==> config.mk <==
export PLATFORM = ihp-sg13g2
export DESIGN_NAME = wtch_datapath_flat
export DESIGN_NICKNAME = d
export VERILOG_FILES = /design/src/rtl/wtch_pkg.sv /design/src/rtl/wtch_datapath_if.sv /design/src/rtl/wtch_tick_gen.sv /design/src/rtl/wtch_datapath.sv /design/src/flat_wrapper.sv
export SDC_FILE = /design/constraint.sdc
export NUM_CORES = 1
export LEC_CHECK = 0
export BUFFER_PORTS_ARGS = -buffer_cell sg13g2_buf_2
export CORE_ASPECT_RATIO = 0.8
export CORE_MARGIN = 18
export CORE_UTILIZATION = 25
export DETAILED_ROUTE_END_ITERATION = 16
export PLACE_DENSITY_LB_ADDON = 0.05
export SLEW_MARGIN = 20
export SYNTH_ARGS = -nofsm -noshare
export SYNTH_HDL_FRONTEND = slang
export SYNTH_SLANG_ARGS = --single-unit
export TNS_END_PERCENT = 5
==> constraint.sdc <==
create_clock -name clk -period 1.58 [get_ports clk]
set_input_delay 0.474 -clock clk [delete_from_list [all_inputs] [get_ports clk]]
set_output_delay 0.474 -clock clk [all_outputs]
set_load 0.01 [all_outputs]
==> src/rtl/wtch_pkg.sv <==
// wtch_pkg: field limits, widths and the wrap helper shared by the watch datapath, FND formatter and UART reporter.
// WTCH_12H_EN selects 12-hour limits (hour 1..12, reset 12).
package wtch_pkg;

    localparam int unsigned CSEC_W = 7;
    localparam int unsigned SEC_W  = 6;
    localparam int unsigned MIN_W  = 6;
    localparam int unsigned HOUR_W = 5;

    localparam int unsigned CSEC_MAX = 99;
    localparam int unsigned SEC_MAX  = 59;
    localparam int unsigned MIN_MAX  = 59;
`ifdef WTCH_12H_EN
    localparam int unsigned HOUR_MAX = 12;
    localparam int unsigned HOUR_MIN = 1;
    localparam int unsigned HOUR_RST = 12;
`else
    localparam int unsigned HOUR_MAX = 23;
    localparam int unsigned HOUR_MIN = 0;
    localparam int unsigned HOUR_RST = 0;
`endif

    typedef enum logic {
        SEL_HOUR = 1'b0,
        SEL_MIN  = 1'b1
    } calib_sel_e;

    // Modular +1/-1 inside [lo, hi]; shared by tick carries and calibration.
    function automatic logic [7:0] wrap_step(input logic [7:0] val, input logic [7:0] lo,
                                             input logic [7:0] hi, input logic inc);
        logic [7:0] r;
        if (inc) r = (val == hi) ? lo : val + 8'd1;
        else     r = (val == lo) ? hi : val - 8'd1;
        return r;
    endfunction

endpackage

==> src/rtl/wtch_datapath_if.sv <==
// wtch_datapath_if: controller-to-datapath levels/pulses and the registered time fields.
// WTCH_12H_EN adds the pm flag to both modports.
interface wtch_datapath_if;
    logic                          run;
    logic                          up;
    logic                          dn;
    logic                          calib_right;
    logic [wtch_pkg::CSEC_W-1:0]   csec;
    logic [wtch_pkg::SEC_W-1:0]    sec;
    logic [wtch_pkg::MIN_W-1:0]    min;
    logic [wtch_pkg::HOUR_W-1:0]   hour;
    logic                          tick;
`ifdef WTCH_12H_EN
    logic                          pm;

    modport master (output run, up, dn, calib_right, input csec, sec, min, hour, tick, pm);
    modport slave  (input run, up, dn, calib_right, output csec, sec, min, hour, tick, pm);
`else
    modport master (output run, up, dn, calib_right, input csec, sec, min, hour, tick);
    modport slave  (input run, up, dn, calib_right, output csec, sec, min, hour, tick);
`endif
endinterface

==> src/rtl/wtch_tick_gen.sv <==
// wtch_tick_gen: divide-by-DIV prescaler; the count freezes while en is low so no partial period is lost.
module wtch_tick_gen #(
    parameter int unsigned DIV = 10
) (
    input  logic clk,
    input  logic rst,
    input  logic en,
    output logic tick
);
    localparam int unsigned CW = (DIV > 1) ? $clog2(DIV) : 1;

    logic [CW-1:0] cnt_q, cnt_d;

    assign tick = en && (cnt_q == CW'(DIV - 1));

    always_comb begin
        cnt_d = cnt_q;
        if (en) cnt_d = tick ? '0 : cnt_q + CW'(1);
    end

    always_ff @(posedge clk or negedge rst) begin
        if (!rst) cnt_q <= '0;
        else      cnt_q <= cnt_d;
    end
endmodule

==> src/rtl/wtch_datapath.sv <==
// wtch_datapath: prescaled csec/sec/min/hour chain with min/hour calibration while paused.
// Define WTCH_12H_EN for 12-hour mode (hour 1..12) and the pm flag.
module wtch_datapath
    import wtch_pkg::*;
#(
    parameter int unsigned CLK_HZ  = 100_000_000,
    parameter int unsigned TICK_HZ = 100
) (
    input  logic           clk,
    input  logic           rst,
    wtch_datapath_if.slave io
);
    localparam int unsigned DIV = CLK_HZ / TICK_HZ;

    logic              tick_en;
    logic              tick_q;
    logic [CSEC_W-1:0] csec_q, csec_d;
    logic [SEC_W-1:0]  sec_q,  sec_d;
    logic [MIN_W-1:0]  min_q,  min_d;
    logic [HOUR_W-1:0] hour_q, hour_d;
    logic              csec_wrap, sec_wrap, min_wrap;
    logic              calib_step;
    calib_sel_e        sel;
`ifdef WTCH_12H_EN
    logic              pm_q, pm_d;
`endif

    wtch_tick_gen #(.DIV(DIV)) u_tick_gen (
        .clk  (clk),
        .rst  (rst),
        .en   (io.run),
        .tick (tick_en)
    );

    assign csec_wrap  = (csec_q == CSEC_W'(CSEC_MAX));
    assign sec_wrap   = (sec_q  == SEC_W'(SEC_MAX));
    assign min_wrap   = (min_q  == MIN_W'(MIN_MAX));
    assign sel        = calib_sel_e'(io.calib_right);
    assign calib_step = !io.run && (io.up != io.dn);

    // tick_en implies run=1, so the tick chain and calibration never compete.
    always_comb begin
        csec_d = csec_q;
        sec_d  = sec_q;
        min_d  = min_q;
        hour_d = hour_q;
`ifdef WTCH_12H_EN
        pm_d   = pm_q;
`endif
        if (tick_en) begin
            csec_d = CSEC_W'(wrap_step(8'(csec_q), 8'd0, 8'(CSEC_MAX), 1'b1));
            if (csec_wrap) begin
                sec_d = SEC_W'(wrap_step(8'(sec_q), 8'd0, 8'(SEC_MAX), 1'b1));
                if (sec_wrap) begin
                    min_d = MIN_W'(wrap_step(8'(min_q), 8'd0, 8'(MIN_MAX), 1'b1));
                    if (min_wrap) begin
                        hour_d = HOUR_W'(wrap_step(8'(hour_q), 8'(HOUR_MIN), 8'(HOUR_MAX), 1'b1));
`ifdef WTCH_12H_EN
                        if (hour_q == HOUR_W'(11)) pm_d = !pm_q;
`endif
                    end
                end
            end
        end else if (calib_step) begin
            if (sel == SEL_MIN) min_d  = MIN_W'(wrap_step(8'(min_q), 8'd0, 8'(MIN_MAX), io.up));
            else                hour_d = HOUR_W'(wrap_step(8'(hour_q), 8'(HOUR_MIN), 8'(HOUR_MAX), io.up));
        end
    end

    always_ff @(posedge clk or negedge rst) begin
        if (!rst) begin
            csec_q <= '0;
            sec_q  <= '0;
            min_q  <= '0;
            hour_q <= HOUR_W'(HOUR_RST);
            tick_q <= 1'b0;
`ifdef WTCH_12H_EN
            pm_q   <= 1'b0;
`endif
        end else begin
            csec_q <= csec_d;
            sec_q  <= sec_d;
            min_q  <= min_d;
            hour_q <= hour_d;
            tick_q <= tick_en;
`ifdef WTCH_12H_EN
            pm_q   <= pm_d;
`endif
        end
    end

    assign io.csec = csec_q;
    assign io.sec  = sec_q;
    assign io.min  = min_q;
    assign io.hour = hour_q;
    assign io.tick = tick_q;
`ifdef WTCH_12H_EN
    assign io.pm   = pm_q;
`endif
endmodule

==> src/flat_wrapper.sv <==
// flat-port wrapper written by rule: the top's interface ports become plain ports
module wtch_datapath_flat import wtch_pkg::*;
#(
    parameter int unsigned CLK_HZ  = 100_000_000,
    parameter int unsigned TICK_HZ = 100
)
  (clk, rst, io_run, io_up, io_dn, io_calib_right, io_csec, io_sec, io_min, io_hour, io_tick);
  wtch_datapath_if io_i ();
  input  logic clk;
  input  logic rst;
  input wire logic [$bits(io_i.run)-1:0] io_run;
  input wire logic [$bits(io_i.up)-1:0] io_up;
  input wire logic [$bits(io_i.dn)-1:0] io_dn;
  input wire logic [$bits(io_i.calib_right)-1:0] io_calib_right;
  output wire logic [$bits(io_i.csec)-1:0] io_csec;
  output wire logic [$bits(io_i.sec)-1:0] io_sec;
  output wire logic [$bits(io_i.min)-1:0] io_min;
  output wire logic [$bits(io_i.hour)-1:0] io_hour;
  output wire logic [$bits(io_i.tick)-1:0] io_tick;
  assign io_i.run = io_run;
  assign io_i.up = io_up;
  assign io_i.dn = io_dn;
  assign io_i.calib_right = io_calib_right;
  assign io_csec = io_i.csec;
  assign io_sec = io_i.sec;
  assign io_min = io_i.min;
  assign io_hour = io_i.hour;
  assign io_tick = io_i.tick;
  wtch_datapath #(.CLK_HZ(CLK_HZ), .TICK_HZ(TICK_HZ)) u_core (.clk(clk), .rst(rst), .io(io_i));
endmodule
==> metrics, run 1 <==
drc violations 0; Avg Cell Area, Syn 16.97 sq um; WP buf/inv 3; via density per instance about 6.1; vias post-DR roughly 2200; Yosys warning count 1; commonest non-fill, non-tap cells in the layout 45 x dfrbpq_1, 43 x buf_1, 36 x buf_2, 27 x nand2_1, 27 x o21ai_1; Detail Route Antenna Nets 0; Setup crit end kind flop; syn_nets 278; crit path time final between 1000 and 1500 ps; flops & latches, synth 45; setup TNS 0 ps; Max Cap Viol 0; drt first pass iters 4; Routed WL around 9.3 mm; CP startpoint kind primary input; Primary FF master, synth dfrbpq_1; max-slew violations 0; P per Cell Area a little under 600 mW/mm^2; Cell variety after synth 35; Core Box Area between 0.015 and 0.02 sq mm; overflow left after global routing 0; Mapped Cells roughly 270; CP Max Fanout 8; outcome complete, no violations; worst relative slew slack about nine tenths; TritonCTS clock tree done; # IOs 31; Root Buffer buf_8; Top Family by Delay on Critical Path simple AND/OR/NAND/NOR gates; HP Class flop to flop; Clock Latency Late Sink 170 ps; Die Span Y between 150 and 200 um; clock buffer count from CTS 9; Cell Chain, Critical Path buf_16 > nand4_1 > buf_4 > or2_1 > nor3_2 > buf_8 > o21ai_1 > a221oi_1 > xor2_1; Crit path arrival time ~1500 ps; pin count of the biggest net entering global routing 9; CTS sink cnt 45; fmax between 600 and 700 MHz; num tapcells 0; GRT Total Usage under 10%; layout cell share with drive strength beyond 1 between 10% and 20%; Setup CP Type primary input to flop; VDD IR max a little over 4 mV; HPWL Detailed ~7.1 mm; Worst Tran Pin Value around 290 ps; drt first-iter violations 115; multi-input logic area approximately 0.0022 sq mm; die area between 0.02 and 0.03 sq mm; Final Power between 3 and 4 mW; Finish-stage setup viols 0; antenna violations before repair 0; max-fanout violation count 0; Post-Syn Area about 0.0046 sq mm; commonest non-fill, non-tap cell in the layout dfrbpq_1; # hold bufs at CTS 0; I/O Buffers 30; final hold slack around 280 ps; Die Width approximately 190 um; Max H-tree Level 3; leakage power total 783.0 nW; part of the cycle the worst path needs a little over nine tenths; Place WS -122.3 ps; GP Congestion around 0.50; CP max stage delay about 170 ps; register area 0.002205 sq mm; Clock Pin Slew Worst Setup and Hold Paths 30 ps; Crit path required time 1630 ps; Final Worst Setup Slack about 90 ps; NumNets Final ~370; row count 31; vias in the first global route about 2400; skew final about 4.5 ps; DR WL/cell roughly 25 um; Starting Density about a quarter; CTS Buffer Depth 2; layout filler cell count 1227; sequential area share after synthesis a little under half; non-filler cells, final 363; final hold violation count 0; first-pass GRT wire length 14.82 mm; dpl cells between 300 and 400; area delta synth->final 19.54%; ant diodes 0; Slowest-stage cell, CP nor3_2
==> routing by layer <==
metal / vias to the layer above / wire length (um) / track usage (%)
Metal2: 1018 / 4355 / 9.972
Metal1: 1178 / - / -
Metal3: 29 / 4788 / 8.011
Metal4: 2 / 104 / 0
Metal5: - / 3 / 0
==> cells in the mapped netlist, types with 7 or more instances <==
master	count	area share, %
dfrbpq_1	45	48
nand2_1	27	4.2
o21ai_1	27	5.3
xnor2_1	22	6.9
nor2_1	20	3.1
nand3_1	19	3.7
nor3_1	10	2.0
xor2_1	9	2.8
inv_1	8	0.94
nand4_1	8	1.9
a21oi_1	7	1.4
==> power breakdown <==
| part | switching [mW] | internal (mW) | total (mW) |
|---|---|---|---|
| logic | 0.234 | 0.258 | 0.492 |
| clock network | 0.310 | 0.425 | 0.736 |
| registers | 0.159 | 1.80 | 1.96 |
| total | 0.703 | 2.48 | 3.19 |
==> final timing paths <==
path	cells after the start	start	to	slack [ps]
worst min register to register	1	u_core.u_tick_gen.cnt_q[5]	u_core.u_tick_gen.cnt_q[5]	280
min in group asynchronous	1	rst	u_core.io.min[1]	570
max in group asynchronous	3	rst	u_core.u_tick_gen.cnt_q[15]	670
worst min-delay path	1	u_core.u_tick_gen.cnt_q[5]	u_core.u_tick_gen.cnt_q[5]	280
worst max register to register	7	u_core.u_tick_gen.cnt_q[9]	u_core.io.hour[2]	160
worst max-delay path	9	io_run	u_core.io.hour[2]	90
==> stage by stage <==
step           area, sq um  util, %
2_1_floorplan         4621        -
3_3_place_gp          5216    29.35
3_5_place_dp          5216    29.35
4_1_cts               5445    30.64
5_1_grt               5518    31.04
6_report              5518    31.04
==> flip-flops by register name (all words and copies together), names as in the netlist <==
name / cells
u_core.u_tick_gen.cnt_q: 20
u_core.io.sec: 6
u_core.io.csec: 7
u_core.io.tick: 1
u_core.io.min: 6
u_core.io.hour: 5
==> repair_timing <==
| action | 4_1_cts | 5_1_grt |
|---|---|---|
| resized for setup | 0 | 3 |
| setup buffers | 0 | 4 |
| endpoints found under the setup margin | 0 | 3 |
==> kinds of logic after synthesis <==
| logic type | synth area share, % |
|---|---|
| simple gates | 25.75 |
| compound gates | 10.18 |
| flops | 47.76 |
| xor+xnor | 9.749 |
| buf+inv | 3.774 |
| mux | 2.791 |
==> area by class of cell <==
cell class | instances | share of cell area [%]
multi-input cells | 211 | 40.68
flip-flops and latches | 45 | 39.95
repair buffers | 86 | 14.30
clock buffers | 9 | 3.847
inverters | 9 | 0.9207
clock inverters | 3 | 0.2960
No activity file was read; power rests on OpenSTA's default activity.
==> run 2: changes to the inputs <==
--- a/config.mk
+++ b/config.mk
@@ -11,6 +11,7 @@
 export CORE_UTILIZATION = 25
 export DETAILED_ROUTE_END_ITERATION = 16
 export PLACE_DENSITY_LB_ADDON = 0.05
+export RECOVER_POWER = 25
 export SLEW_MARGIN = 20
 export SYNTH_ARGS = -nofsm -noshare
 export SYNTH_HDL_FRONTEND = slang
==> run 2 against run 1 <==
Hold slack unchanged. Sequential share of layout area increased by 0.13 points. Sequential cell count unchanged. Critical path type unchanged. Critical endpoint unchanged. Highest routed layer unchanged.
==> metrics, run 2 (synthesis results as in run 1) <==
outcome complete, no violations; antenna violations before repair 0 (unchanged); Logic pwr share 15.4% (about the same); HP Class flop to flop; switching pwr 0.7042 mW (+0.16%); sw frac 22.10% (+0.044 points); Crit path required time 1620 ps (about the same); number of flip-flops under the largest register name 20 (unchanged); first-pass GRT wire length 14.82 mm (unchanged); layout filler cell count 1229 (+0.16%); setup TNS 0 ps (unchanged); # hold bufs at CTS 0 (unchanged); area delta synth->final 19.14%; GP Congestion 0.4985 (unchanged); Max H-tree Level 3 (unchanged); Clock power frac 23.1% (about the same); layout cell share with drive strength beyond 1 16.80% (-0.55 points); worst r2r src u_core.u_tick_gen.cnt_q[9]; Core Box Area 0.01777 sq mm (unchanged); # IOs 31 (unchanged); TritonCTS clock tree done; r2r setup slk 150 ps (about the same); GRT Total Usage 4.438% (unchanged); overflow left after global routing 0 (unchanged); skew final 4.519 ps (unchanged); via density per instance 6.129 (about the same); Setup CP Type primary input to flop; Max Cap Viol 0 (unchanged); Biggest register u_core.u_tick_gen.cnt_q; row count 31 (unchanged); sequential share of power 61.6% (about the same); CP startpoint kind primary input; Clock Pin Slew Worst Setup and Hold Paths 30 ps (about the same); Routed WL 9.255 mm (about the same); dpl cells 347 (unchanged); CTS sink cnt 45 (unchanged); crit path time final 1493 ps (+5.196 ps); HPWL Detailed 7.050 mm (unchanged); die area 0.02960 sq mm (unchanged); post-layout util 30.94% (-0.10 points); Reg2Reg Depth 7 (unchanged); pin count of the biggest net entering global routing 9 (unchanged); vias post-DR 2225 (-0.090%); Crit path arrival time 1540 ps (about the same); commonest non-fill, non-tap cells in the layout 45 x buf_1, 45 x dfrbpq_1, 35 x buf_2, 27 x nand2_1, 27 x o21ai_1; CP Max Fanout 8 (unchanged); worst relative slew slack 88.62% (unchanged); drt first-iter violations 115 (unchanged); Clock Latency Late Sink 170 ps (about the same); Worst R2R End u_core.io.hour[2]; non-filler cells, final 363 (unchanged); NumNets Final 368 (unchanged); drc violations 0 (unchanged); DR WL/cell 25.50 um (about the same); final hold violation count 0 (unchanged); clock buffer count from CTS 9 (unchanged); Die Width 187.9 um (unchanged); vias in the first global route 2428 (unchanged); max-slew violations 0 (unchanged); part of the cycle the worst path needs 94.48% (+0.33 points); num tapcells 0 (unchanged); Critical path origin io_run; Starting Density 25.97% (unchanged); VDD IR max 4.060 mV (about the same); Detail Route Antenna Nets 0 (unchanged); Finish-stage setup viols 0 (unchanged); leakage power total 783.6 nW (about the same); Int Pwr 2.482 mW (about the same); Worst Tran Pin Value 285.3 ps (unchanged); fmax 669.9 MHz (-0.35%); Root Buffer buf_8; CTS Buffer Depth 2 (unchanged); Setup crit end kind flop; Metal2 Routed Length 4.356 mm (about the same); ant diodes 0 (unchanged); max-fanout violation count 0 (unchanged); Final Power 3.187 mW (about the same); Die Span Y 157.5 um (unchanged); I/O Buffers 30 (unchanged); Metal4 wire len 104 um (unchanged); Metal3 routed WL 4.789 mm (about the same); P per Cell Area 579.5 mW/mm^2 (+0.29%); drt first pass iters 4 (unchanged); register area 0.002205 sq mm (unchanged); CP Capture Point u_core.io.hour[2]; multi-input logic area 0.002244 sq mm (unchanged)
-- run 2: timing repair --
action,CTS,global route
setup buffers,0,4
setup endpoints to repair,0,3
resized for setup,0,3
-- run 2: final cells by class --
type                       instances  area share, %
multi-input combinational        211          40.81
sequential                        45          40.09
timing repair buffer              86          14.02
clock buffer                       9          3.860
inverter                           9         0.9238
clock inverter                     3         0.2969
-- run 2: critical path: stages --
cell,delay [ps]
buf_16,50
nand4_1,80
buf_4,110
or2_1,140
nor3_2,170
buf_8,130
o21ai_1,60
a221oi_1,150
xor2_1,150
-- run 2: metal layers --
layer   global-route usage [%]  vias to the layer above  part of all wire [%]
Metal1                       -                     1177                     -
Metal2                   9.972                     1017                    47
Metal3                   8.011                       29                    52
Metal4                       0                        2                   1.1
Metal5                       0                        -                 0.032
-- run 2: how the worst min path moves through the flow --
stage,to,start,cells past startpoint
2_1_floorplan,u_core.u_tick_gen.cnt_q[5],u_core.u_tick_gen.cnt_q[5],1
4_1_cts,u_core.u_tick_gen.cnt_q[5],u_core.u_tick_gen.cnt_q[5],1
5_1_grt,u_core.u_tick_gen.cnt_q[5],u_core.u_tick_gen.cnt_q[5],1
3_3_place_gp,u_core.u_tick_gen.cnt_q[5],u_core.u_tick_gen.cnt_q[5],1
3_5_place_dp,u_core.u_tick_gen.cnt_q[5],u_core.u_tick_gen.cnt_q[5],1
6_report,u_core.u_tick_gen.cnt_q[5],u_core.u_tick_gen.cnt_q[5],1
-- run 2: per-stage QoR --
stage | setup WS (ps) | instance area [sq um] | hold WS (ps)
final | 87.22 | 5499 | 280.8
after global routing | -11.86 | 5499 | 305.9
after CTS | 49.01 | 5445 | 284.5
after detailed placement | -122.3 | 5216 | 281.6
after global placement | -124.8 | 5216 | 276.2
after floorplan | -41.04 | 4621 | 260.4
-- run 2: power groups by stage --
stage | clock [mW] | combinational, mW | sequential (mW)
finish | 0.735 | 0.489 | 1.96
global route | 0.808 | 0.550 | 1.99
CTS | 0.761 | 0.496 | 1.97
detailed placement | 0 | 0.493 | 1.98
global placement | 0 | 0.503 | 1.98
floorplan | 0 | 0.280 | 1.97
==> run 3: changes to the inputs <==
--- a/config.mk
+++ b/config.mk
@@ -5,9 +5,10 @@
 export SDC_FILE = /design/constraint.sdc
 export NUM_CORES = 1
 export LEC_CHECK = 0
+export ABC_AREA = 1
 export BUFFER_PORTS_ARGS = -buffer_cell sg13g2_buf_2
 export CORE_ASPECT_RATIO = 0.8
-export CORE_MARGIN = 18
+export CORE_MARGIN = 24
 export CORE_UTILIZATION = 25
 export DETAILED_ROUTE_END_ITERATION = 16
 export PLACE_DENSITY_LB_ADDON = 0.05
==> run 3 against run 2 <==
Maximum frequency up 5.5%. Critical path depth rose by 1. Clock power is 0.5% lower. Clock-buffer cell count is the same. Sequential power about the same. Total power up 4.8%. Synthesized area is 3.7% lower. Combinational power increased by 38%. First-iteration DRC count down 57%. Clock skew decreased by 0.52 ps. Sequential cell count stayed put. Largest cell class is now sequential cells. Highest routed layer is now Metal4.
==> metrics, run 3 <==
outcome complete, no violations; non-filler cells, final 378 (+4.1%); Starting Density 26.33% (+0.36 points); post-layout util 30.71% (-0.23 points); Primary FF master, synth dfrbpq_1; Post-Syn Area 0.004443 sq mm (-3.7%); clock buffer count from CTS 9 (unchanged); Mapped Cells 305 (+12%); HPWL Detailed 7.052 mm (about the same); Detail Route Antenna Nets 0 (unchanged); final hold slack 291.0 ps (+10.15 ps); CP Max Fanout 8 (unchanged); Max H-tree Level 3 (unchanged); number of flip-flops under the largest register name 20 (unchanged); Final Worst Setup Slack 165.0 ps (+77.82 ps); Biggest register u_core.u_tick_gen.cnt_q; fmax 706.7 MHz (+5.5%); Cell variety after synth 26 (-26%); antenna violations before repair 0 (unchanged); crit path time final 1415 ps (-77.82 ps); Worst Tran Pin Value 243.2 ps (-42.09 ps); Setup CP Type primary input to flop; Crit path arrival time 1470 ps (-70 ps); worst relative slew slack 90.30% (+1.7 points); Max Cap Viol 0 (unchanged); drc violations 0 (unchanged); commonest non-fill, non-tap cells in the layout 65 x nand2_1, 45 x dfrbpq_1, 41 x inv_1, 33 x buf_2, 31 x nor2_1; DR WL/cell 23.23 um (-8.9%); Clock power frac 21.9% (-1.2 points); cell taking the most area after synthesis dfrbpq_1; Root Buffer buf_8; max-slew violations 0 (unchanged); max-fanout violation count 0 (unchanged); flops & latches, synth 45 (unchanged); commonest non-fill, non-tap cell in the layout nand2_1; leakage power total 741.3 nW (-5.4%); CTS Buffer Depth 2 (unchanged); switching pwr 0.8135 mW (+16%); sw frac 24.35% (+2.3 points); ant diodes 0 (unchanged); Setup crit end kind flop; most common cell in the netlist nand2_1; drt first-iter violations 49 (-57%); Die Span Y 167.2 um (+6.2%); Metal2 Routed Length 4.155 mm (-4.6%); setup TNS 0 ps (unchanged); HP Class flop to flop; first-pass GRT wire length 14.18 mm (-4.3%); multi-input logic area 0.001996 sq mm (-11%); Die Width 197.1 um (+4.9%); layout filler cell count 1184 (-3.7%); RSZ-0062 raised after global routing false; dpl cells 366 (+5.5%); Synth area leaders dfrbpq_1 50%, nand2_1 10%, xnor2_1 5.9%; Core Box Area 0.01687 sq mm (-5.1%); CTS sink cnt 45 (unchanged); die area 0.03296 sq mm (+11%); sequential share of power 58.0% (-3.6 points); Logic pwr share 20.1% (+4.7 points); NumNets Final 383 (+4.1%); Clock Latency Late Sink 180 ps (about the same); # IOs 31 (unchanged); Metal4 wire len 5 um (-95%); VDD IR max 12.86 mV (+220%); Clock Pin Slew Worst Setup and Hold Paths 30 ps (about the same); Metal3 routed WL 4.619 mm (-3.5%); I/O Buffers 30 (unchanged); Crit path required time 1640 ps (+20 ps); Place WS -42.52 ps (+79.78 ps); synth cell count leaders 64 x nand2_1, 45 x dfrbpq_1, 38 x inv_1; GP Congestion 0.4904 (-1.6%); share of the synthesized area in the top cell type 49.61% (+1.9 points); syn_nets 311 (+12%); pin count of the biggest net entering global routing 9 (unchanged); row count 30 (-3.2%); final hold violation count 0 (unchanged); Avg Cell Area, Syn 14.57 sq um (-14%); TritonCTS clock tree done; layout cell share with drive strength beyond 1 15.34% (-1.5 points); Finish-stage setup viols 0 (unchanged); drt first pass iters 4 (unchanged); overflow left after global routing 0 (unchanged); vias in the first global route 2276 (-6.3%); CP startpoint kind primary input; sequential area share after synthesis 49.61% (+1.9 points); register area 0.002205 sq mm (unchanged); r2r setup slk 260 ps (+110 ps); Yosys warning count 1 (unchanged); post-CTS setup buffers 0 (unchanged); GRT Total Usage 3.823% (-0.61 points); num tapcells 0 (unchanged); area delta synth->final 16.62%; vias post-DR 2067 (-7.1%); Int Pwr 2.527 mW (+1.8%); part of the cycle the worst path needs 89.55% (-4.9 points); via density per instance 5.468 (-11%); Routed WL 8.781 mm (-5.1%); skew final 4.004 ps (-0.5151 ps); P per Cell Area 644.7 mW/mm^2 (+11%)
## run 3: changes by cell type in the layout (fill, tap and decap cells not counted), sizes merged, moves of 5 or more
| cell | delta |
|---|---|
| a21oi | +11 |
| a221oi | -6 |
| and2 | -5 |
| buf | -22 |
| inv | +31 |
| mux2 | -7 |
| nand2 | +42 |
| nor2 | +13 |
| o21ai | -14 |
| or2 | -5 |
## run 3: critical path, cell delays in order
cell and delay [ps]:
buf_2 60, nand3_1 100, nor2_1 130, nand3_1 110
buf_4 100, nor2_1 70, nor2b_1 80, nor2_2 180
nand3_1 120, nand2_1 60
## run 3: per-layer routing
metal	part of all wire, %	vias up	global-route usage [%]
Metal1	-	1158	-
Metal2	47	907	7.968
Metal3	53	2	7.344
Metal4	0.057	0	0
Metal5	0	-	0
## run 3: repair_timing
action,in CTS,in global routing
endpoints found under the hold margin,0,0
hold buffers,0,0
endpoints found under the setup margin,0,2
gates resized for setup,0,1
## run 3: worst paths after layout
kind | from | to | cells after the start
worst max-delay path | io_run | u_core.io.hour[4] | 10
worst min-delay path | u_core.u_tick_gen.cnt_q[17] | u_core.u_tick_gen.cnt_q[17] | 2
worst max register to register | u_core.u_tick_gen.cnt_q[2] | u_core.io.hour[4] | 9
worst min register to register | u_core.u_tick_gen.cnt_q[17] | u_core.u_tick_gen.cnt_q[17] | 2
max in group asynchronous | rst | u_core.u_tick_gen.cnt_q[5] | 3
min in group asynchronous | rst | u_core.io.sec[3] | 1
## run 3: power groups by stage
stage | sequential [mW] | combinational, mW | clock [mW]
5_1_grt | 1.96 | 0.772 | 0.793
6_report | 1.94 | 0.673 | 0.731
3_3_place_gp | 1.95 | 0.688 | 0
3_5_place_dp | 1.96 | 0.685 | 0
4_1_cts | 1.94 | 0.689 | 0.757
2_1_floorplan | 1.95 | 0.429 | 0
## run 3: kinds of logic (layout without fill, tap and decap cells)
logic type | count (synthesis) | count (layout) | synth area share (%)
AOI/OAI and AO/OA | 32 | 32 | 6.656
buffers and inverters | 43 | 116 | 5.553
and+or+nand+nor | 162 | 162 | 30.67
xor gates and xnor gates | 23 | 23 | 7.513
DFF | 45 | 45 | 49.61
## run 3: cell type report
class	count	area share, %
clock buffer	9	4.097
clock inverter	3	0.3151
timing repair buffer	64	10.26
inverter	40	4.272
multi-input combinational	217	38.52
sequential	45	42.54
## run 3: metrics by stage
stage | area, sq um | total power, mW
2_1_floorplan | 4443 | 2.379
3_3_place_gp | 4955 | 2.642
3_5_place_dp | 4955 | 2.642
4_1_cts | 5184 | 3.388
5_1_grt | 5182 | 3.528
6_report | 5182 | 3.341
